**config.mk**
```make
export PLATFORM = asap7
export DESIGN_NAME = morse_keyer
export DESIGN_NICKNAME = d
export VERILOG_FILES = /design/src/rtl/morse_keyer.sv
export SDC_FILE = /design/constraint.sdc
export NUM_CORES = 1
export LEC_CHECK = 0
export BUFFER_PORTS_ARGS = -buffer_cell BUFx3_ASAP7_75t_R
export CORE_MARGIN = 1
export CORE_UTILIZATION = 50
export CORNER = TC
export DETAILED_ROUTE_END_ITERATION = 6
export PLACE_DENSITY_LB_ADDON = 0.05
export REMOVE_ABC_BUFFERS = 1
export SLEW_MARGIN = 40
export SYNTH_ARGS = -nofsm -noshare
export SYNTH_HDL_FRONTEND = slang
export SYNTH_SLANG_ARGS = --single-unit
```
**constraint.sdc**
```tcl
# times in ps, capacitances in fF
create_clock -name in_clk -period 400 [get_ports in_clk]
set_input_delay 60 -clock in_clk [delete_from_list [all_inputs] [get_ports in_clk]]
set_output_delay 60 -clock in_clk [all_outputs]
set_load 10 [all_outputs]
```
**src/rtl/morse_keyer.sv**
```systemverilog
// morse_keyer: takes one ASCII character per valid/ready handshake and keys
// it out as Morse code on key_out, timed in dot units of UNIT_CYCLES clocks.
// Letters A-Z and digits 0-9 are keyed. Space (0x20) inserts a 4-unit
// silence, which follows the 3-unit letter gap to form a word gap. 8'hFF ends
// the message and makes done sticky. Any other byte produces a one-cycle err
// pulse and is dropped.
// Optional feature: define LOWER_CASE_EN to key 'a'-'z' with the uppercase
// codes. When it is not defined, lowercase bytes are treated as unsupported.
module morse_keyer #(
    parameter int CLK_PERIOD_NS = 20,
    parameter int T_DOT_NS      = 1000,
    parameter int UNIT_CYCLES   = T_DOT_NS / CLK_PERIOD_NS
) (
    input  logic       in_clk,
    input  logic       rst,
    input  logic [7:0] din,
    input  logic       din_valid,
    output logic       din_ready,
    output logic       key_out,
    output logic       busy,
    output logic       done,
    output logic       err
);

    localparam int            CW        = $clog2(UNIT_CYCLES);
    localparam logic [CW-1:0] UNIT_LAST = CW'(UNIT_CYCLES - 1);

    typedef enum logic [2:0] {
        S_IDLE,
        S_LOAD,
        S_MARK,
        S_SPACE,
        S_LGAP,
        S_WGAP,
        S_DONE
    } state_t;

    state_t          state_reg;
    logic [CW-1:0]   unit_cnt_reg;   // clocks within the current dot unit
    logic [2:0]      unit_num_reg;   // whole units elapsed in the current phase
    logic [2:0]      elem_idx_reg;   // element being keyed, counts down to 0
    logic [7:0]      din_hold_reg;   // character captured at accept
    logic            key_reg;
    logic            busy_reg;
    logic            done_reg;
    logic            err_reg;
    logic            ready_reg;

    logic [7:0]      ch;             // character after optional case folding
    logic [7:0]      rom;            // {len[2:0], pattern[4:0]}
    logic [2:0]      code_len;
    logic [4:0]      code_pat;
    logic            code_ok;
    logic [2:0]      phase_units;
    logic            unit_end;
    logic            phase_end;

    // Code ROM: length and element pattern, first element in bit len-1, 1 = dash.
    always_comb begin
        ch = din_hold_reg;
`ifdef LOWER_CASE_EN
        if (din_hold_reg >= 8'h61 && din_hold_reg <= 8'h7A) begin
            ch = din_hold_reg - 8'h20;
        end
`endif
        rom = 8'h00;
        case (ch)
            8'h41: rom = {3'd2, 5'b00001};  // A .-
            8'h42: rom = {3'd4, 5'b01000};  // B -...
            8'h43: rom = {3'd4, 5'b01010};  // C -.-.
            8'h44: rom = {3'd3, 5'b00100};  // D -..
            8'h45: rom = {3'd1, 5'b00000};  // E .
            8'h46: rom = {3'd4, 5'b00010};  // F ..-.
            8'h47: rom = {3'd3, 5'b00110};  // G --.
            8'h48: rom = {3'd4, 5'b00000};  // H ....
            8'h49: rom = {3'd2, 5'b00000};  // I ..
            8'h4A: rom = {3'd4, 5'b00111};  // J .---
            8'h4B: rom = {3'd3, 5'b00101};  // K -.-
            8'h4C: rom = {3'd4, 5'b00100};  // L .-..
            8'h4D: rom = {3'd2, 5'b00011};  // M --
            8'h4E: rom = {3'd2, 5'b00010};  // N -.
            8'h4F: rom = {3'd3, 5'b00111};  // O ---
            8'h50: rom = {3'd4, 5'b00110};  // P .--.
            8'h51: rom = {3'd4, 5'b01101};  // Q --.-
            8'h52: rom = {3'd3, 5'b00010};  // R .-.
            8'h53: rom = {3'd3, 5'b00000};  // S ...
            8'h54: rom = {3'd1, 5'b00001};  // T -
            8'h55: rom = {3'd3, 5'b00001};  // U ..-
            8'h56: rom = {3'd4, 5'b00001};  // V ...-
            8'h57: rom = {3'd3, 5'b00011};  // W .--
            8'h58: rom = {3'd4, 5'b01001};  // X -..-
            8'h59: rom = {3'd4, 5'b01011};  // Y -.--
            8'h5A: rom = {3'd4, 5'b01100};  // Z --..
            8'h30: rom = {3'd5, 5'b11111};  // 0 -----
            8'h31: rom = {3'd5, 5'b01111};  // 1 .----
            8'h32: rom = {3'd5, 5'b00111};  // 2 ..---
            8'h33: rom = {3'd5, 5'b00011};  // 3 ...--
            8'h34: rom = {3'd5, 5'b00001};  // 4 ....-
            8'h35: rom = {3'd5, 5'b00000};  // 5 .....
            8'h36: rom = {3'd5, 5'b10000};  // 6 -....
            8'h37: rom = {3'd5, 5'b11000};  // 7 --...
            8'h38: rom = {3'd5, 5'b11100};  // 8 ---..
            8'h39: rom = {3'd5, 5'b11110};  // 9 ----.
            default: rom = 8'h00;
        endcase
    end

    assign code_len = rom[7:5];
    assign code_pat = rom[4:0];
    assign code_ok  = (code_len != 3'd0);

    // Length of the current timed phase, in dot units.
    always_comb begin
        phase_units = 3'd1;
        case (state_reg)
            S_MARK:  phase_units = code_pat[elem_idx_reg] ? 3'd3 : 3'd1;
            S_SPACE: phase_units = 3'd1;
            S_LGAP:  phase_units = 3'd3;
            S_WGAP:  phase_units = 3'd4;
            default: phase_units = 3'd1;
        endcase
    end

    assign unit_end  = (unit_cnt_reg == UNIT_LAST);
    assign phase_end = unit_end && (unit_num_reg == (phase_units - 3'd1));

    // Keyer FSM with unit timing; every output is registered here.
    always_ff @(posedge in_clk or negedge rst) begin
        if (!rst) begin
            state_reg    <= S_IDLE;
            unit_cnt_reg <= '0;
            unit_num_reg <= 3'd0;
            elem_idx_reg <= 3'd0;
            din_hold_reg <= 8'h00;
            key_reg      <= 1'b0;
            busy_reg     <= 1'b0;
            done_reg     <= 1'b0;
            err_reg      <= 1'b0;
            ready_reg    <= 1'b0;
        end else begin
            err_reg <= 1'b0;

            // The unit counter only runs in the timed states; entry from
            // LOAD clears it so a mark starts on the edge after accept.
            if (state_reg == S_MARK || state_reg == S_SPACE ||
                state_reg == S_LGAP || state_reg == S_WGAP) begin
                if (unit_end) begin
                    unit_cnt_reg <= '0;
                    unit_num_reg <= phase_end ? 3'd0 : (unit_num_reg + 3'd1);
                end else begin
                    unit_cnt_reg <= unit_cnt_reg + 1'b1;
                end
            end

            case (state_reg)
                S_IDLE: begin
                    ready_reg <= 1'b1;
                    if (din_valid && ready_reg) begin
                        din_hold_reg <= din;
                        state_reg    <= S_LOAD;
                        busy_reg     <= 1'b1;
                        ready_reg    <= 1'b0;
                    end
                end
                S_LOAD: begin
                    unit_cnt_reg <= '0;
                    unit_num_reg <= 3'd0;
                    if (din_hold_reg == 8'hFF) begin
                        state_reg <= S_DONE;
                        done_reg  <= 1'b1;
                        busy_reg  <= 1'b0;
                    end else if (din_hold_reg == 8'h20) begin
                        state_reg <= S_WGAP;
                    end else if (code_ok) begin
                        state_reg    <= S_MARK;
                        key_reg      <= 1'b1;
                        elem_idx_reg <= code_len - 3'd1;
                    end else begin
                        state_reg <= S_IDLE;
                        err_reg   <= 1'b1;
                        busy_reg  <= 1'b0;
                        ready_reg <= 1'b1;
                    end
                end
                S_MARK: begin
                    if (phase_end) begin
                        key_reg   <= 1'b0;
                        state_reg <= (elem_idx_reg == 3'd0) ? S_LGAP : S_SPACE;
                    end
                end
                S_SPACE: begin
                    if (phase_end) begin
                        key_reg      <= 1'b1;
                        elem_idx_reg <= elem_idx_reg - 3'd1;
                        state_reg    <= S_MARK;
                    end
                end
                S_LGAP, S_WGAP: begin
                    if (phase_end) begin
                        state_reg <= S_IDLE;
                        busy_reg  <= 1'b0;
                        ready_reg <= 1'b1;
                    end
                end
                S_DONE: begin
                    key_reg   <= 1'b0;
                    ready_reg <= 1'b0;
                end
                default: state_reg <= S_IDLE;
            endcase
        end
    end

    assign din_ready = ready_reg;
    assign key_out   = key_reg;
    assign busy      = busy_reg;
    assign done      = done_reg;
    assign err       = err_reg;

endmodule

```
==> results of run 1 <==
==> power by group <==
group,internal (mW),switching (mW),total [mW]
Combinational,0.209,0.220,0.429
Sequential,0.121,0.0390,0.160
Clock,0.00895,0.0263,0.0352
Total,0.339,0.285,0.624
==> worst max-delay path, stage by stage (launching register included) <==
cell and delay [ps]:
DFFASRHQNx1 68, BUFx6f 30, AND2x2 30, OA211x2 40, AND5x1 45, OAI21x1 11, AO21x1 22, OA31x2 31
AND2x4 28, OR4x1 38, OA211x2 37
==> how the worst min path moves through the flow <==
stage	to	startpoint	slack (ps)	depth (start not counted)
floorplan	busy	rst	39	0
global placement	done	done	55	1
detailed placement	done	done	57	1
CTS	unit_cnt_reg[4]	rst	3	1
global route	unit_cnt_reg[4]	rst	2	1
finish	unit_cnt_reg[4]	rst	4	1
==> final cells by class <==
cell class                      count  area [sq um]
Tap cell                           62          1.81
Tie cell                           28          1.22
Sequential cell                    28          10.6
Clock buffer                        3         0.219
Fill cell                         416          30.9
Multi-Input combinational cell    219          22.1
Clock inverter                      1        0.0729
Timing Repair Buffer               28          2.57
Inverter                           31          1.46
==> per-layer routing <==
metal | GRT usage | up-vias | part of all wire | wire (microns)
M1 | - | 1095 | - | -
M2 | 0.190 | 1544 | 0.42 | 285
M3 | 0.153 | 135 | 0.49 | 333
M4 | 0.0195 | 15 | 0.079 | 54
M5 | 0.0111 | 0 | 0.013 | 9
M6 | 0 | 0 | 0 | 0
M7 | 0 | - | 0 | 0
==> cell usage after synthesis (3+ instances only) <==
library cell / count
BUFx3: 4
AOI21x1: 12
BUFx4f: 3
OR2x2: 5
AND3x1: 27
AO221x1: 5
INVx2: 5
AO21x1: 28
OA211x2: 12
OR4x1: 8
BUFx6f: 4
AND2x2: 21
NAND2x1: 15
XOR2x2: 4
OA21x2: 19
INVx1: 25
NOR2x1: 18
BUFx2: 8
DFFASRHQNx1: 28
OAI21x1: 9
AND4x1: 8
OR3x1: 14
==> metrics by stage <==
| stage | cells | util | hold WS [ps] |
|---|---|---|---|
| 3_3_place_gp | 396 | 0.560 | 55.2 |
| 4_1_cts | 400 | 0.564 | 2.97 |
| 2_1_floorplan | 306 | - | 38.8 |
| 5_1_grt | 400 | 0.564 | 1.84 |
| 6_report | 400 | 0.564 | 4.05 |
| 3_5_place_dp | 396 | 0.560 | 57.4 |
==> kinds of logic after synthesis <==
kind of cell,count (synthesis),synth area share
AND/OR/NAND/NOR,123,0.312
AO/OA/AOI/OAI,90,0.269
buffers and inverters,51,0.0988
flip-flops,28,0.292
XOR/XNOR,6,0.0265
other,1,0.00120
==> results.toml, run 1 <==
[clock_network]
cts_buffers = 3
cts_max_level = 1
clk_pin_slew_worst_paths_ps = 53
cts_resized = 0
cts_tree = "done"
cts_root_buf = "BUFx2"
clkSinkCount = 28
clockBufferDepth = 2
postCtsSetupBuffers = 0
clock_latency_ps = 55
hold_buffers = 0

[setup_path]
arrival_ps = 437
criticalPathCategory = "reg -> reg"
rrSetupSlack_ps = 17
cp_max_fo = 20
r2r_start = "ch[2]"
reg2reg_to = "state_reg[0]"
critPathLaunch = "ch[2]"
endpoint = "state_reg[0]"
reg2reg_depth = 10
worstPathRequired_ps = 454
end_kind = "register"
cp-start-kind = "register"

[detailed_routing]
drt_wl_total_microns = 683
wl_per_cell_microns = 1.71
first_iter_violations = 73
dr.pass1.iters = 4
antenna_violating_nets_post_route = 0
vias = 2789
vias_per_cell = 6.97
post-route-drc-count = 0

[place]
io_buffers = 15
gp_congestion = 0.596
placed_area_sq_um = 39.7
post-place-ws_ps = 23.2
place_hpwl_microns = 516

[die]
die_w_microns = 10.5
rows = 31
io_pins = 16
initial_core_util = 0.512
die_h_microns = 10.5
core_sq_um = 71.0
die_area_sq_um = 111

[sta]
grt_setup_unrepaired = "no"
final_hold_viol_count = 0
skew_ps = 7.20
period_needed_ps = 383
setup_violations = 0
slew_viol_final = 0
tightest_slew_ps = 163
period_share = 0.957
setup_tns_ps = 0
max_slew_margin = 0.491
setup_ws_ps = 17.1
fmax_mhz = 2610

[finish]
area_growth_pct = 10.2
largest_register_ffs = 8
fin_area_sq_um = 40.0
mostFrequentLayoutCells = "AO21x1, DFFASRHQNx1, TIEHIx1"
drive_above_1_share = 0.311
nets = 350
diodes = 0

[run_status]
status = "complete, no violations"

[synthesis]
seq_area_frac_synth = 0.292
yosys.area.top_type = "DFFASRHQNx1"
synth_warnings = 1
synth-main-ff-cell = "DFFASRHQNx1"
synthTopCellsByArea = "DFFASRHQNx1, AO21x1, AND3x1"
synth-seq-cells = 28
async_flop_share = 1.00
syn_inst = 299
synth_top_area_share = 0.292
syn_area_sq_um = 36.3
synth_cell_types = 36
postSynthAreaPerCell_sq_um = 0.121

[power_and_ir_drop]
irDropWorstVdd_mv = 3.29
power_density_nw_per_um2 = 15600
leakage_nw = 30.7
power_mw = 0.624

[grt]
grt_pass1_vias = 2488
grt_start_max_net_pins = 29
grt-ovfl-total = 0
track_usage = 0.0770
grt_pass1_wl_mm = 1.12

[job]
maxCapViolations = 0

[min_path]
hold_class = "in -> async"
(Power assumes the default switching activity.)
==> run 2, diff against run 1 <==
--- a/config.mk
+++ b/config.mk
@@ -6,8 +6,9 @@
 export NUM_CORES = 1
 export LEC_CHECK = 0
 export BUFFER_PORTS_ARGS = -buffer_cell BUFx3_ASAP7_75t_R
+export CAP_MARGIN = 0
 export CORE_MARGIN = 1
-export CORE_UTILIZATION = 50
+export CORE_UTILIZATION = 56
 export CORNER = TC
 export DETAILED_ROUTE_END_ITERATION = 6
 export PLACE_DENSITY_LB_ADDON = 0.05
==> results.toml, run 2 (synthesis results as in run 1) <==
[setup_path]
end_kind = "register"
reg2reg_to = "state_reg[0]"
reg2reg_depth = 10
crit_path_max_incr_delay_ps = 78
endpoint = "state_reg[0]"
critPathLaunch = "ch[2]"
r2r_start = "ch[2]"
arrival_ps = 441
criticalPathCategory = "reg -> reg"
crit_path_top_delay_cell = "DFFASRHQNx1"
cp_max_fo = 13
path_cells = "BUFx3 > INVx3 > AO221x1 > AND2x2 > AO221x1 > OA211x2 > OA31x2 > AND2x4 > OR4x1 > OA211x2"
rrSetupSlack_ps = 11
cp-start-kind = "register"
worstPathRequired_ps = 452

[clock_network]
cts_buffers = 3
cts_root_buf = "BUFx2"
clk_pin_slew_worst_paths_ps = 48
clockBufferDepth = 2
cts_max_level = 1
cts_tree = "done"
clkSinkCount = 28
cts_resized = 0
postCtsSetupBuffers = 0
hold_buffers = 0
clock_latency_ps = 53

[sta]
setup_tns_ps = 0
max_slew_margin = 0.744
setup_ws_ps = 11.0
skew_ps = 6.59
final_hold_viol_count = 0
fmax_mhz = 2570
tightest_slew_ps = 81.8
slew_viol_final = 0
whs_ps = 5.68
period_share = 0.972
setup_violations = 0
grt_setup_unrepaired = "no"
period_needed_ps = 389

[power_and_ir_drop]
power_mw = 0.631
leakage_nw = 31.0
power_density_nw_per_um2 = 15800
irDropWorstVdd_mv = 2.76

[grt]
grt-ovfl-total = 0
track_usage = 0.0840
grt_pass1_vias = 2434
grt_pass1_wl_mm = 1.11
grt_start_max_net_pins = 29

[die]
die_h_microns = 10.1
die_w_microns = 10.1
io_pins = 16
rows = 29
die_area_sq_um = 101
initial_core_util = 0.580
core_sq_um = 62.6

[place]
io_buffers = 15
place_hpwl_microns = 506
placed_area_sq_um = 39.7
gp_congestion = 0.640
post-place-ws_ps = 21.7

[finish]
mostFrequentLayoutCells = "AO21x1, DFFASRHQNx1, TIEHIx1, BUFx3, AND3x1"
drive_above_1_share = 0.313
fin_area_sq_um = 40.1
largest_register_ffs = 8
nets = 351
fillers = 370
area_growth_pct = 10.3
diodes = 0

[job]
maxCapViolations = 0

[detailed_routing]
drt-m2-wl_microns = 283
dr.pass1.iters = 4
wl_per_cell_microns = 1.68
vias = 2775
antenna_violating_nets_post_route = 0
wl_m4_microns = 72
m3_length_microns = 302
vias_per_cell = 6.99
drt_wl_total_microns = 668
first_iter_violations = 62
post-route-drc-count = 0

[min_path]
hold_class = "in -> async"

[run_status]
status = "complete, no violations"
-- run 2: cell count changes in the layout (fill, tap and decap cells not counted), sizes merged --
cell	change
INV	-1
BUF	+2
-- run 2: worst min path at each step --
stage	end	slack, ps	cells past startpoint
after detailed placement	done	57	1
after floorplan	busy	39	0
after CTS	unit_cnt_reg[4]	6	1
final	unit_cnt_reg[4]	6	1
after global placement	done	55	1
after global routing	unit_cnt_reg[4]	3	1
-- run 2: area by class of cell --
type / count / area [sq um] / share of cell area
inverters: 31 / 1.46 / 0.0364
clock buffers: 4 / 0.394 / 0.00983
repair buffers: 29 / 2.60 / 0.0648
well taps: 58 / 1.69 / 0.0422
multi-input cells: 219 / 22.1 / 0.551
tie cells: 28 / 1.22 / 0.0306
flip-flops and latches: 28 / 10.6 / 0.265
-- run 2: stage by stage --
stage                      util  cells
after floorplan               -    306
after global placement    0.634    393
after detailed placement  0.634    393
after CTS                 0.640    397
after global routing      0.640    397
final                     0.640    397
-- run 2: per-layer routing --
metal,track usage,part of all wire,vias up
M5,0.0140,0.013,0
M2,0.224,0.42,1507
M7,0,0,-
M1,-,-,1097
M3,0.151,0.45,162
M6,0,0,0
M4,0.0200,0.11,9
-- run 2: critical path: cells and delay by family, from the launching register on --
family | cells | cell delay, ps
buf+inv | 2 | 54
compound gates | 5 | 165
simple gates | 3 | 86
flops | 1 | 78
-- run 2: power by group --
group	leakage [nW]	internal [mW]	total (mW)	switching, mW
clock network	0.443	0.0162	0.0408	0.0246
logic	25.8	0.208	0.435	0.227
registers	4.74	0.121	0.155	0.0341
total	31.0	0.345	0.631	0.286
==> run 3, diff against run 2 <==
--- a/config.mk
+++ b/config.mk
@@ -12,8 +12,9 @@
 export CORNER = TC
 export DETAILED_ROUTE_END_ITERATION = 6
 export PLACE_DENSITY_LB_ADDON = 0.05
+export RECOVER_POWER = 25
 export REMOVE_ABC_BUFFERS = 1
-export SLEW_MARGIN = 40
+export SLEW_MARGIN = 20
 export SYNTH_ARGS = -nofsm -noshare
 export SYNTH_HDL_FRONTEND = slang
 export SYNTH_SLANG_ARGS = --single-unit
==> results.toml, run 3 (synthesis results as in run 1) <==
[run_status]
status = "complete, no violations"

[grt]
grt_start_max_net_pins = 29
grt_pass1_vias = 2434
grt_pass1_wl_mm = 1.11
grt-ovfl-total = 0
track_usage = 0.0840

[power_and_ir_drop]
power_density_nw_per_um2 = 15800
p_sw_mw = 0.286
irDropWorstVdd_mv = 2.76
internal_power_mw = 0.345
p_seq_frac = 0.246
netSwitchingFraction = 0.453
pwr-share-clk = 0.065
p_comb_frac = 0.690
power_mw = 0.631
leakage_nw = 30.9

[detailed_routing]
post-route-drc-count = 0
vias = 2775
first_iter_violations = 62
antenna_violating_nets_post_route = 0
vias_per_cell = 6.99
wl_per_cell_microns = 1.68
dr.pass1.iters = 4
drt_wl_total_microns = 668

[sta]
tightest_slew_ps = 119
fmax_mhz = 2570
grt_setup_unrepaired = "no"
period_needed_ps = 389
max_slew_margin = 0.628
final_hold_viol_count = 0
slew_viol_final = 0
setup_violations = 0
period_share = 0.972
skew_ps = 6.57

[clock_network]
clock_latency_ps = 53
clk_pin_slew_worst_paths_ps = 46
cts_max_level = 1
hold_buffers = 0
cts_tree = "done"
cts_root_buf = "BUFx2"
postCtsSetupBuffers = 0
clockBufferDepth = 2
cts_buffers = 3
cts_resized = 0
clkSinkCount = 28

[setup_path]
criticalPathCategory = "reg -> reg"
crit_path_top_delay_cell = "DFFASRHQNx1"
cp_top_family = "compound AO/OA/AOI/OAI gates"
crit_path_max_incr_delay_ps = 78
arrival_ps = 441
path_cells = "BUFx3 > INVx3 > AO221x1 > AND2x2 > AO221x1 > OA211x2 > OA31x2 > AND2x4 > OR4x1 > OA211x2"
worstPathRequired_ps = 452
cp_max_fo = 13
cp-start-kind = "register"
cp_num_buf_inv = 2
end_kind = "register"

[finish]
mostFrequentLayoutCells = "AO21x1, DFFASRHQNx1, TIEHIx1"
drive_above_1_share = 0.313
fillers = 371
largest_register_ffs = 8
fin_cells = 397
nets = 351
diodes = 0
area_growth_pct = 10.2

[die]
die_area_sq_um = 101
die_w_microns = 10.1
initial_core_util = 0.580
core_sq_um = 62.6
die_h_microns = 10.1
io_pins = 16
rows = 29

[place]
place_inst = 393
place_hpwl_microns = 506
gp_congestion = 0.640
io_buffers = 15

[job]
maxCapViolations = 0

[min_path]
hold_class = "in -> reg"
-- run 3: final cells by class --
cell class | instances | area (sq um) | area share
clock buffer | 4 | 0.394 | 0.00983
tie | 28 | 1.22 | 0.0306
multi-input combinational | 219 | 22.1 | 0.551
timing repair buffer | 29 | 2.58 | 0.0645
sequential | 28 | 10.6 | 0.265
inverter | 31 | 1.46 | 0.0364
tap | 58 | 1.69 | 0.0422
-- run 3: final timing paths --
kind | startpoint | end | slack [ps] | cells after the start
setup / recovery | ch[2] | state_reg[0] | 11 | 10
setup reg to reg | ch[2] | state_reg[0] | 11 | 10
min in group asynchronous | rst | unit_cnt_reg[4] | 18 | 1
max in group asynchronous | rst | elem_idx_reg[0] | 353 | 1
hold / removal | din[6] | ch[6] | 17 | 2
hold reg to reg | done | done | 54 | 1
-- run 3: metrics by stage --
step	setup WS (ps)	setup TNS, ps	util	instance area [sq um]	hold WS [ps]
finish	11.0	0	0.640	40.0	16.7
global route	7.08	0	0.640	40.0	12.3
CTS	16.4	0	0.640	40.1	5.53
detailed placement	21.7	0	0.634	39.7	56.8
global placement	24.5	0	0.634	39.7	55.2
floorplan	-6.27	-6.27	-	35.4	38.8
-- run 3: power by group through the flow --
stage / Sequential (mW) / Clock [mW] / Combinational [mW]
detailed placement: 0.158 / 0 / 0.432
global placement: 0.157 / 0 / 0.431
finish: 0.155 / 0.0408 / 0.435
global route: 0.157 / 0.0444 / 0.453
floorplan: 0.193 / 0 / 0.326
CTS: 0.155 / 0.0421 / 0.433
-- run 3: metal layers --
metal  share of wire  vias to the layer above  GRT usage  wire, microns
M2              0.42                     1507      0.224            283
M4              0.11                        9     0.0200             72
M5             0.013                        0     0.0140              9
M1                 -                     1097          -              -
M6                 0                        0          0              0
M7                 0                        -          0              0
M3              0.45                      162      0.151            302
